[config.mk]
export PLATFORM = ihp-sg13g2
export DESIGN_NAME = ext_code_loader
export DESIGN_NICKNAME = d
export VERILOG_FILES = /design/src/rtl/ext_code_pkg.sv /design/src/rtl/ext_code_buf.sv /design/src/rtl/ext_code_loader.sv
export SDC_FILE = /design/constraint.sdc
export NUM_CORES = 1
export LEC_CHECK = 0
export ABC_AREA = 1
export BUFFER_PORTS_ARGS = -buffer_cell sg13g2_buf_4
export CAP_MARGIN = 30
export CORE_MARGIN = 22
export CORE_UTILIZATION = 45
export CTS_CLUSTER_SIZE = 4
export DETAILED_ROUTE_END_ITERATION = 12
export PLACE_DENSITY = 0.61
export SKIP_LAST_GASP = 1
export SLEW_MARGIN = 20
export SYNTH_ARGS = -nofsm -noshare
export SYNTH_HDL_FRONTEND = slang
export SYNTH_HIERARCHICAL = 1
export SYNTH_SLANG_ARGS = --single-unit
[constraint.sdc]
create_clock -name iClk -period 4.7 [get_ports iClk]
set_input_delay 0.47 -clock iClk [delete_from_list [all_inputs] [get_ports iClk]]
set_output_delay 0.47 -clock iClk [all_outputs]
set_load 0.01 [all_outputs]
[src/rtl/ext_code_pkg.sv]
// Shared defaults, FSM state type and helpers for the external-code loader.
package ext_code_pkg;

    localparam int unsigned DEF_DATA_W    = 32;
    localparam int unsigned DEF_DEPTH     = 8;
    localparam int unsigned DEF_SETUP_CYC = 1;
    localparam int unsigned DEF_PULSE_CYC = 2;
    localparam int unsigned DEF_HOLD_CYC  = 1;

    typedef enum logic [2:0] {
        IDLE,
        SETUP,
        PULSE,
        HOLD,
        DONE
    } loaderState_t;

    // Largest of three phase lengths, used to size the phase counter.
    function automatic int unsigned maxOf3(input int unsigned a,
                                           input int unsigned b,
                                           input int unsigned c);
        int unsigned m;
        m = (a > b) ? a : b;
        return (m > c) ? m : c;
    endfunction

endpackage

[src/rtl/ext_code_buf.sv]
// Local code buffer: register array, fill count and sticky overflow flag.
module ext_code_buf
    import ext_code_pkg::*;
#(
    parameter int unsigned DATA_W = DEF_DATA_W,
    parameter int unsigned DEPTH  = DEF_DEPTH,
    localparam int unsigned CNT_W = $clog2(DEPTH) + 1,
    localparam int unsigned IDX_W = (DEPTH > 1) ? $clog2(DEPTH) : 1
) (
    input  logic              iClk,
    input  logic              iRst_n,
    input  logic              iWrEn,
    input  logic [DATA_W-1:0] iWrData,
    input  logic              iWrDrop,
    input  logic              iFlush,
    input  logic              iClear,
    input  logic [IDX_W-1:0]  iRdIdx,
    output logic [DATA_W-1:0] oRdData_c,
    output logic [CNT_W-1:0]  oCount,
    output logic              oOverflow
);

    logic [DATA_W-1:0] mem [DEPTH];

    // Word storage; contents are don't-care after reset so no reset here.
    always_ff @(posedge iClk) begin
        if (iWrEn) begin
            mem[oCount[IDX_W-1:0]] <= iWrData;
        end
    end

    // Fill count and sticky overflow; clear wins over flush, writes and drops.
    always_ff @(posedge iClk) begin
        if (!iRst_n) begin
            oCount    <= '0;
            oOverflow <= 1'b0;
        end else if (iClear) begin
            oCount    <= '0;
            oOverflow <= 1'b0;
        end else begin
            if (iFlush) begin
                oCount <= '0;
            end else if (iWrEn) begin
                oCount <= oCount + CNT_W'(1);
            end
            if (iWrDrop) begin
                oOverflow <= 1'b1;
            end
        end
    end

    // Indexed read with forwarding so a word written in the commit cycle is visible.
    always_comb begin
        oRdData_c = mem[iRdIdx];
        if (iWrEn && (CNT_W'(iRdIdx) == oCount)) begin
            oRdData_c = iWrData;
        end
    end

endmodule

[src/rtl/ext_code_loader.sv]
// Host-side writer for the external-code LIFO store: buffers codes, then
// downloads them last-first as timed SET_DATA / SET_FLAG strobes.
module ext_code_loader
    import ext_code_pkg::*;
#(
    parameter int unsigned DATA_W    = DEF_DATA_W,
    parameter int unsigned DEPTH     = DEF_DEPTH,
    parameter int unsigned SETUP_CYC = DEF_SETUP_CYC,
    parameter int unsigned PULSE_CYC = DEF_PULSE_CYC,
    parameter int unsigned HOLD_CYC  = DEF_HOLD_CYC
) (
    input  logic                   iClk,
    input  logic                   iRst_n,
    input  logic                   iWr_valid,
    input  logic [DATA_W-1:0]      iWr_data,
    output logic                   oWr_ready,
    input  logic                   iCommit,
    input  logic                   iClear,
    output logic                   oSET_FLAG,
    output logic [DATA_W-1:0]      oSET_DATA,
    output logic                   oBusy,
    output logic [$clog2(DEPTH):0] oCount,
    output logic                   oDone,
    output logic                   oOverflow
);

    localparam int unsigned CNT_W = $clog2(DEPTH) + 1;
    localparam int unsigned IDX_W = (DEPTH > 1) ? $clog2(DEPTH) : 1;
    localparam int unsigned PH_W  = $clog2(maxOf3(SETUP_CYC, PULSE_CYC, HOLD_CYC)) + 1;

    loaderState_t      state;
    loaderState_t      stateNext;
    logic [PH_W-1:0]   phase;
    logic [PH_W-1:0]   phaseNext;
    logic [IDX_W-1:0]  ptr;
    logic [IDX_W-1:0]  ptrNext;
    logic              flagNext;
    logic [DATA_W-1:0] dataNext;
    logic              doneNext;
    logic              busyNext;
    logic              flush;
    logic              wrAccept;
    logic              wrDrop;
    logic [CNT_W-1:0]  countNext;
    logic [DATA_W-1:0] rdData;

    // Host write handshake: only in IDLE, with room, and out of reset.
    assign oWr_ready = (state == IDLE) && (oCount < CNT_W'(DEPTH)) && iRst_n;
    assign wrAccept  = iWr_valid && oWr_ready && !iClear;
    assign wrDrop    = iWr_valid && (state == IDLE) && (oCount == CNT_W'(DEPTH)) && !iClear;
    assign countNext = oCount + CNT_W'(wrAccept);

    ext_code_buf #(
        .DATA_W (DATA_W),
        .DEPTH  (DEPTH)
    ) u_buf (
        .iClk      (iClk),
        .iRst_n    (iRst_n),
        .iWrEn     (wrAccept),
        .iWrData   (iWr_data),
        .iWrDrop   (wrDrop),
        .iFlush    (flush),
        .iClear    (iClear),
        .iRdIdx    (ptrNext),
        .oRdData_c (rdData),
        .oCount    (oCount),
        .oOverflow (oOverflow)
    );

    // State, phase, pointer and registered strobe outputs.
    always_ff @(posedge iClk) begin
        if (!iRst_n) begin
            state     <= IDLE;
            phase     <= '0;
            ptr       <= '0;
            oSET_FLAG <= 1'b0;
            oSET_DATA <= '0;
            oDone     <= 1'b0;
            oBusy     <= 1'b0;
        end else begin
            state     <= stateNext;
            phase     <= phaseNext;
            ptr       <= ptrNext;
            oSET_FLAG <= flagNext;
            oSET_DATA <= dataNext;
            oDone     <= doneNext;
            oBusy     <= busyNext;
        end
    end

    // Next-state sequencing of the download and its strobe timing.
    always_comb begin
        stateNext = state;
        ptrNext   = ptr;
        phaseNext = (phase == '0) ? '0 : phase - PH_W'(1);
        flush     = 1'b0;

        unique case (state)
            IDLE: begin
                if (iCommit) begin
                    if (countNext == '0) begin
                        stateNext = DONE;
                    end else begin
                        stateNext = SETUP;
                        ptrNext   = IDX_W'(countNext - CNT_W'(1));
                    end
                end
            end
            SETUP: begin
                if (phase == '0) stateNext = PULSE;
            end
            PULSE: begin
                if (phase == '0) stateNext = HOLD;
            end
            HOLD: begin
                if (phase == '0) begin
                    if (ptr == '0) begin
                        stateNext = DONE;
                    end else begin
                        stateNext = SETUP;
                        ptrNext   = ptr - IDX_W'(1);
                    end
                end
            end
            DONE: begin
                stateNext = IDLE;
                flush     = 1'b1;
            end
            default: stateNext = IDLE;
        endcase

        if (iClear) begin
            stateNext = IDLE;
        end

        // Phase counter reloads whenever a new state is entered.
        if (stateNext != state) begin
            unique case (stateNext)
                SETUP:   phaseNext = PH_W'(SETUP_CYC - 1);
                PULSE:   phaseNext = PH_W'(PULSE_CYC - 1);
                HOLD:    phaseNext = PH_W'(HOLD_CYC - 1);
                default: phaseNext = '0;
            endcase
        end

        flagNext = (stateNext == PULSE);
        doneNext = (stateNext == DONE);
        busyNext = (stateNext != IDLE);

        dataNext = oSET_DATA;
        if (iClear || (stateNext == DONE)) begin
            dataNext = '0;
        end else if ((stateNext == SETUP) && (state != SETUP)) begin
            dataNext = rdData;
        end
    end

endmodule

Word-level counts from Yosys, hierarchy flattened
Memories as Yosys holds them, arrays and structs flattened. A register that Yosys moved wholly into a read port is not among the register bits.
Cells that the tools add are included.
Operators by class
  $add $sub $neg: 5
  magnitude comparators: 1
  equal/unequal tests: 10
  multiplexer cells: 19
  bitwise operators: 1
  reductions and logical operators: 18
Operators with widths (count)
  $mux W3: 11
  $pmux W3 S4: 1
  $eq A3 B2 Y1 const B: 3
  $logic_and A1 B1 Y1: 8
  $eq A3 B1 Y1 const B: 2
  $eq A3 B3 Y1 const B: 2
  $logic_not A3 Y1: 2
  $pmux W3 S2: 1
  $sub A3 B1 Y3 const B: 2
  $add A4 B1 Y4: 1
  $add A4 B1 Y4 const B: 1
  $eq A4 B4 Y1 const B: 1
  $logic_not A4 Y1: 1
  $lt A4 B4 Y1 const B: 1
  $mux W1: 4
  $mux W2: 2
  $reduce_or A2 Y1: 2
  $ne A3 B1 Y1 const B: 1
  $ne A3 B3 Y1: 1
  $reduce_bool A3 Y1: 1
  $reduce_or A3 Y1: 1
  $logic_not A2 Y1: 1
  $sub A2 B1 Y2 const B: 1
  $logic_not A1 Y1: 1
  2 further kinds: 2
Storage, ports and cells
  bits in registers: 16
  memory bits (writable): 256
  input bits: 37
  output and inout bits: 41
  word-level logic and storage cells: 63
  memories: 1
Memory list
  u_buf.mem: words 8, width 32, rd ports 1, clocked after Yosys merged registers in 1, wr ports 1, RTL line ext_code_buf.sv:23  | logic [DATA_W-1:0] mem [DEPTH];

Longest topological paths before layout
  word-level depth: 14
  mapped depth: 20
  gate-level depth less buffers: 17

Modules after synthesis
Netlist, hierarchy kept.
Modules (own cells, without submodules)
  ext_code_buf: instances 1, cells each 1698, area an instance 25196.6 µm², seq. area each 12786.1 µm²
  ext_code_loader: instances 1, cells each 238, area an instance 3741.2 µm², seq. area each 2057.5 µm²

Worst setup path after synthesis
OpenSTA, ideal clock, no wires.
  path type: input port to flip-flop
  from: input port iWr_valid
  to: register oSET_DATA[16] (read register of u_buf.mem)
  library setup time: 124 ps
  arrival: 1850 ps
  required time: 4576 ps
  slack: 2725 ps
  stages: 19
  path buffers: 3
  path through: nor2b_1 -> nand3_1 -> nand3_1 -> nand2_1 -> inv_1 -> nor2_1 -> nand2_1 -> nand2_1 -> buf_8 -> xor2_1 -> nor2_2 -> nand2_2 -> buf_8 -> inv_16 -> buf_16 -> nand2_2 -> nand2_1 -> o21ai_1 -> a21oi_1
Between the ends
  elaborated cells between the ends (all ways): 17
  those cells by class: add/sub: 2; eq/ne: 2; mux: 7; reduce/logical: 6
RTL lines
  from (decl): RTL line ext_code_loader.sv:14  | input logic iWr_valid,
  $logic_and A1 B1 Y1 * (2 in series): RTL line ext_code_loader.sv:49  | assign wrAccept = iWr_valid && oWr_ready && !iClear;
  $add A4 B1 Y4 *: RTL line ext_code_loader.sv:51  | assign countNext = oCount + CNT_W'(wrAccept);
  $sub A3 B1 Y3 / $logic_not A4 Y1 (equally long branches): RTL line ext_code_loader.sv:105, ext_code_loader.sv:101
  $mux W3 *: RTL line ext_code_loader.sv:101  | if (countNext == '0) begin
  $mux W3 *: RTL line ext_code_loader.sv:100  | if (iCommit) begin
  $pmux W3 S2 *: RTL line ext_code_loader.sv:98  | unique case (state)
  net ptrNext[1]: RTL line ext_code_loader.sv:36  | logic [IDX_W-1:0] ptrNext;
  to (decl): RTL line ext_code_loader.sv:20  | output logic [DATA_W-1:0] oSET_DATA,
The timed path passes the listed nets; every way through them passes the cells marked *.
A chain may end at the register's enable or synchronous reset.

Final worst setup path
  from: register state[0]
  to: register oSET_DATA[1] (read register of u_buf.mem)
Between the ends
  elaborated cells between the ends (all ways): 27
  those cells by class: add/sub: 2; eq/ne: 6; mux: 10; reduce/logical: 9
RTL lines
  from (decl): RTL line ext_code_loader.sv:31  | loaderState_t state;
  from (signal assigned): RTL line ext_code_loader.sv:81  | state <= stateNext;
  $logic_not A3 Y1: RTL line ext_code_loader.sv:48, ext_code_loader.sv:98
  $logic_and A1 B1 Y1 (2 in series): RTL line ext_code_loader.sv:48  | assign oWr_ready = (state == IDLE) && (oCount < CNT_W'(DEPTH)) && iRst_n;
  $logic_and A1 B1 Y1 (2 in series): RTL line ext_code_loader.sv:49
  $add A4 B1 Y4: RTL line ext_code_loader.sv:51
  $sub A3 B1 Y3 / $logic_not A4 Y1 (equally long branches): RTL line ext_code_loader.sv:105, ext_code_loader.sv:101
  $mux W3: RTL line ext_code_loader.sv:101
  $mux W3: RTL line ext_code_loader.sv:100
  $pmux W3 S2 *: RTL line ext_code_loader.sv:98
  net ptrNext[2]: RTL line ext_code_loader.sv:36
Marks and branches as above.

==> results by group <==
Final layout
  – Commonest cells after routing, fill and taps aside: nand2_1, dfrbpq_1, tiehi, o21ai_1, inv_1
  – FILL cells: 3,523
  – Layout area overhead: 23.36%
  – Fraction of layout cells with a size suffix above 1: 9.217%
  – Nets@finish: 2,486
  – Core Util, Final: 56.46%
  – Most common cell after layout, fill and taps aside: nand2_1
  – Antenna diodes: 0
  – Final Instance Count excl. Fillers: 2,452

Route
  – Drt first pass iters: 4
  – Final Routed Wirelength: 54,700 µm
  – WL/cell: 22.31 µm
  – Post-DRT Antenna Nets: 0
  – 1st-iter DRT viols: 480
  – DR vias/cell: 5.337
  – Vias: 13,087
  – # DRC: 0

Timing
  – Highest clock rate: 0.3390 GHz
  – Worst Clk Skew: 0.006533 ns
  – Count of pins over their slew limit: 0
  – Worst slew pin tran: 0.7749 ns
  – Min Clock Period, post-route: 2.950 ns
  – Final setup violation count: 0
  – Max-fanout violation count: 1
  – Setup WS post-layout: 1.750 ns
  – Final Hold Vio Count: 0
  – Period utilisation layout: 62.76%
  – Final setup TNS: 0 ns
  – RSZ-0062 raised after global routing: no
  – Worst slew margin: 69.10%

Place
  – Placed Cells: 2,354
  – Pre-CTS WS: 1.452 ns
  – IO Port Bufs: 77
  – Post-DP HPWL: 40,710 µm
  – Final Wtd Congestion: 0.4903

Critical path
  – Crit-path cells: nor3_2 -> nand3_1 -> nand3_1 -> nand2_1 -> inv_1 -> nand2b_1 -> nand2_1 -> buf_1 -> buf_1 -> buf_1 -> buf_1 -> buf_1 -> buf_1 -> buf_1 -> nor2_1 -> nor2b_1 -> nand2_1 -> nand3_1 -> nand3_1 -> nand2_1 -> o21ai_1 -> a21oi_1
  – CP max FO: 8
  – Most used cell, CP: buf_1
  – Critical path buffers and inverters: 8
  – Crit path largest cell delay: 0.21 ns
  – WP data required: 4.95 ns
  – Slowest-stage cell, CP: dfrbpq_1
  – Critical Path Start: state[0]$_SDFF_PN0_
  – Worst path top cell family by delay: buffers and inverters
  – Reg-to-Reg Start: state[0]$_SDFF_PN0_
  – Data arrival, critical path: 3.20 ns
  – Path type of the worst setup path: reg2reg
  – Endpoint type of the worst setup path: flip-flop
  – Worst setup SP type: flip-flop

GRT
  – Global-route wire length before repair: 87,800 µm
  – Grt total ovfl: 0
  – Largest net degree at the start of global routing: 17
  – Initial antenna violation count: 0
  – Vias in the first global route: 13,578
  – Total track usage: 8.264%

Power and ir drop
  – Power Density: 226.7 nW/µm²
  – Total power: 8094 µW
  – Peak supply drop: 0.005459 V
  – P_leak: 1.935 µW

CTS
  – Post-CTS Hold Buffers: 0
  – CTS Root Cell: buf_8
  – CTS max path bufs: 3
  – Cts bufs inserted: 93
  – Post_cts resized: 0
  – CTS tree: built
  – Clock Latency Late Sink: 0.40 ns
  – H-tree Lvls: 4
  – Postcts setup bufs: 0
  – Clk slew on worst S/H paths: 0.02 ns
  – Clk sink count: 303

Synthesis
  – Distinct cell type count after synthesis: 30
  – Avg Inst Size Synth: 14.95 µm²
  – FF+latch count, synth: 303
  – Post-Syn Area: 28,940 µm²
  – Cell taking the most area after synthesis: dfrbpq_1
  – Post-synthesis sequential area ratio: 51.29%
  – Synth Warn #: 4
  – Cell count after synthesis: 1,936
  – Top cells by area, synth: dfrbpq_1, nand2_1, o21ai_1
  – Synth top area share: 51.29%

Floorplan
  – Core footprint: 63,230 µm²
  – Starting density of the core: 45.77%
  – # Taps: 0
  – Row count: 66
  – DIE WIDTH: 297.6 µm
  – Die span in y: 297.6 µm
  – Io pins: 78
  – Die area: 88,560 µm²

Worst hold path
  – Min-delay src: iRst_n
  – Hold crit path type: in2reg

Status
  – Status: finished with violations
  – Violated checks: fanout limit

Flow run
  – MaxCap Viol Count: 0
## registers in the layout, summed over array words and instances, names as in the netlist, 2 cells and up
register and flops:
state 2, u_buf/oCount 4, ptr 3, oSET_DATA 32, phase 2, u_buf/mem 256
## layer usage
layer / share of wire [%] / wire [µm] / track usage (%)
Metal2: 53 / 28900 / 19.89
Metal3: 45 / 24670 / 13.64
Metal4: 2.1 / 1127 / 0.1647
Metal5: 0 / 0 / 0
## metrics by stage
step | instance area (µm²) | hold slack [ns]
global placement | 31310 | 0.2754
CTS | 35700 | 0.2070
floorplan | 31120 | 0.2646
finish | 35700 | 0.2448
detailed placement | 31310 | 0.2803
global route | 35700 | 0.2019
## worst paths after layout
check                                    end  slack, ns  depth (start not counted)
hold / removal           phase[1]$_SDFF_PP0_       0.24                          3
hold reg to reg   u_buf/mem[1][21]$_DFFE_PP_       0.29                          2
setup / recovery   oSET_DATA[1]$_SDFFE_PP0P_       1.75                         22
setup reg to reg   oSET_DATA[1]$_SDFFE_PP0P_       1.75                         22
## worst register-to-register path: stages, from the launching register on
cell and delay, ns:
dfrbpq_1 0.21, nor3_2 0.14, nand3_1 0.18, nand3_1 0.09
nand2_1 0.11, inv_1 0.09, nand2b_1 0.08, nand2_1 0.13
buf_1 0.18, buf_1 0.15, buf_1 0.17, buf_1 0.18
buf_1 0.18, buf_1 0.19, buf_1 0.17, nor2_1 0.07
nor2b_1 0.06, nand2_1 0.05, nand3_1 0.04, nand3_1 0.10
nand2_1 0.05, o21ai_1 0.07, a21oi_1 0.07
## logic make-up (layout without fill, tap and decap cells)
family | Yosys count | after routing | synth area share, %
buf+inv | 370 | 585 | 12.11
flops | 303 | 303 | 51.29
compound gates | 368 | 368 | 11.55
xor+xnor | 6 | 6 | 0.3010
simple gates | 887 | 887 | 24.69
other cells | 2 | 303 | 0.05016
## layout make-up
cell class | instances | area (µm²) | area share, %
Timing Repair Buffer | 241 | 2310 | 6.470
Sequential cell | 303 | 14840 | 41.58
Multi-Input combinational cell | 1261 | 10570 | 29.62
Clock buffer | 97 | 4378 | 12.26
Clock inverter | 1 | 5.443 | 0.01525
Inverter | 246 | 1386 | 3.883
Tie cell | 303 | 2199 | 6.160
## cells in the mapped netlist, drive strengths merged
master / instances
xnor2: 2
nand3: 170
o21ai: 269
and4: 1
a21oi: 97
nor2b: 40
dfrbpq: 303
nand2: 518
nor3: 8
nand2b: 67
and3: 1
nor2: 80
tiehi: 2
nand3b: 1
xor2: 4
a22oi: 2
inv: 246
or3: 1
buf: 124
## power by group
group,total (µW),internal (µW),switching [µW]
Sequential,3620,3600,26.2
Clock,4030,2970,1060
Combinational,438,157,281
Note: power is estimated with default switching activity, not from simulation.
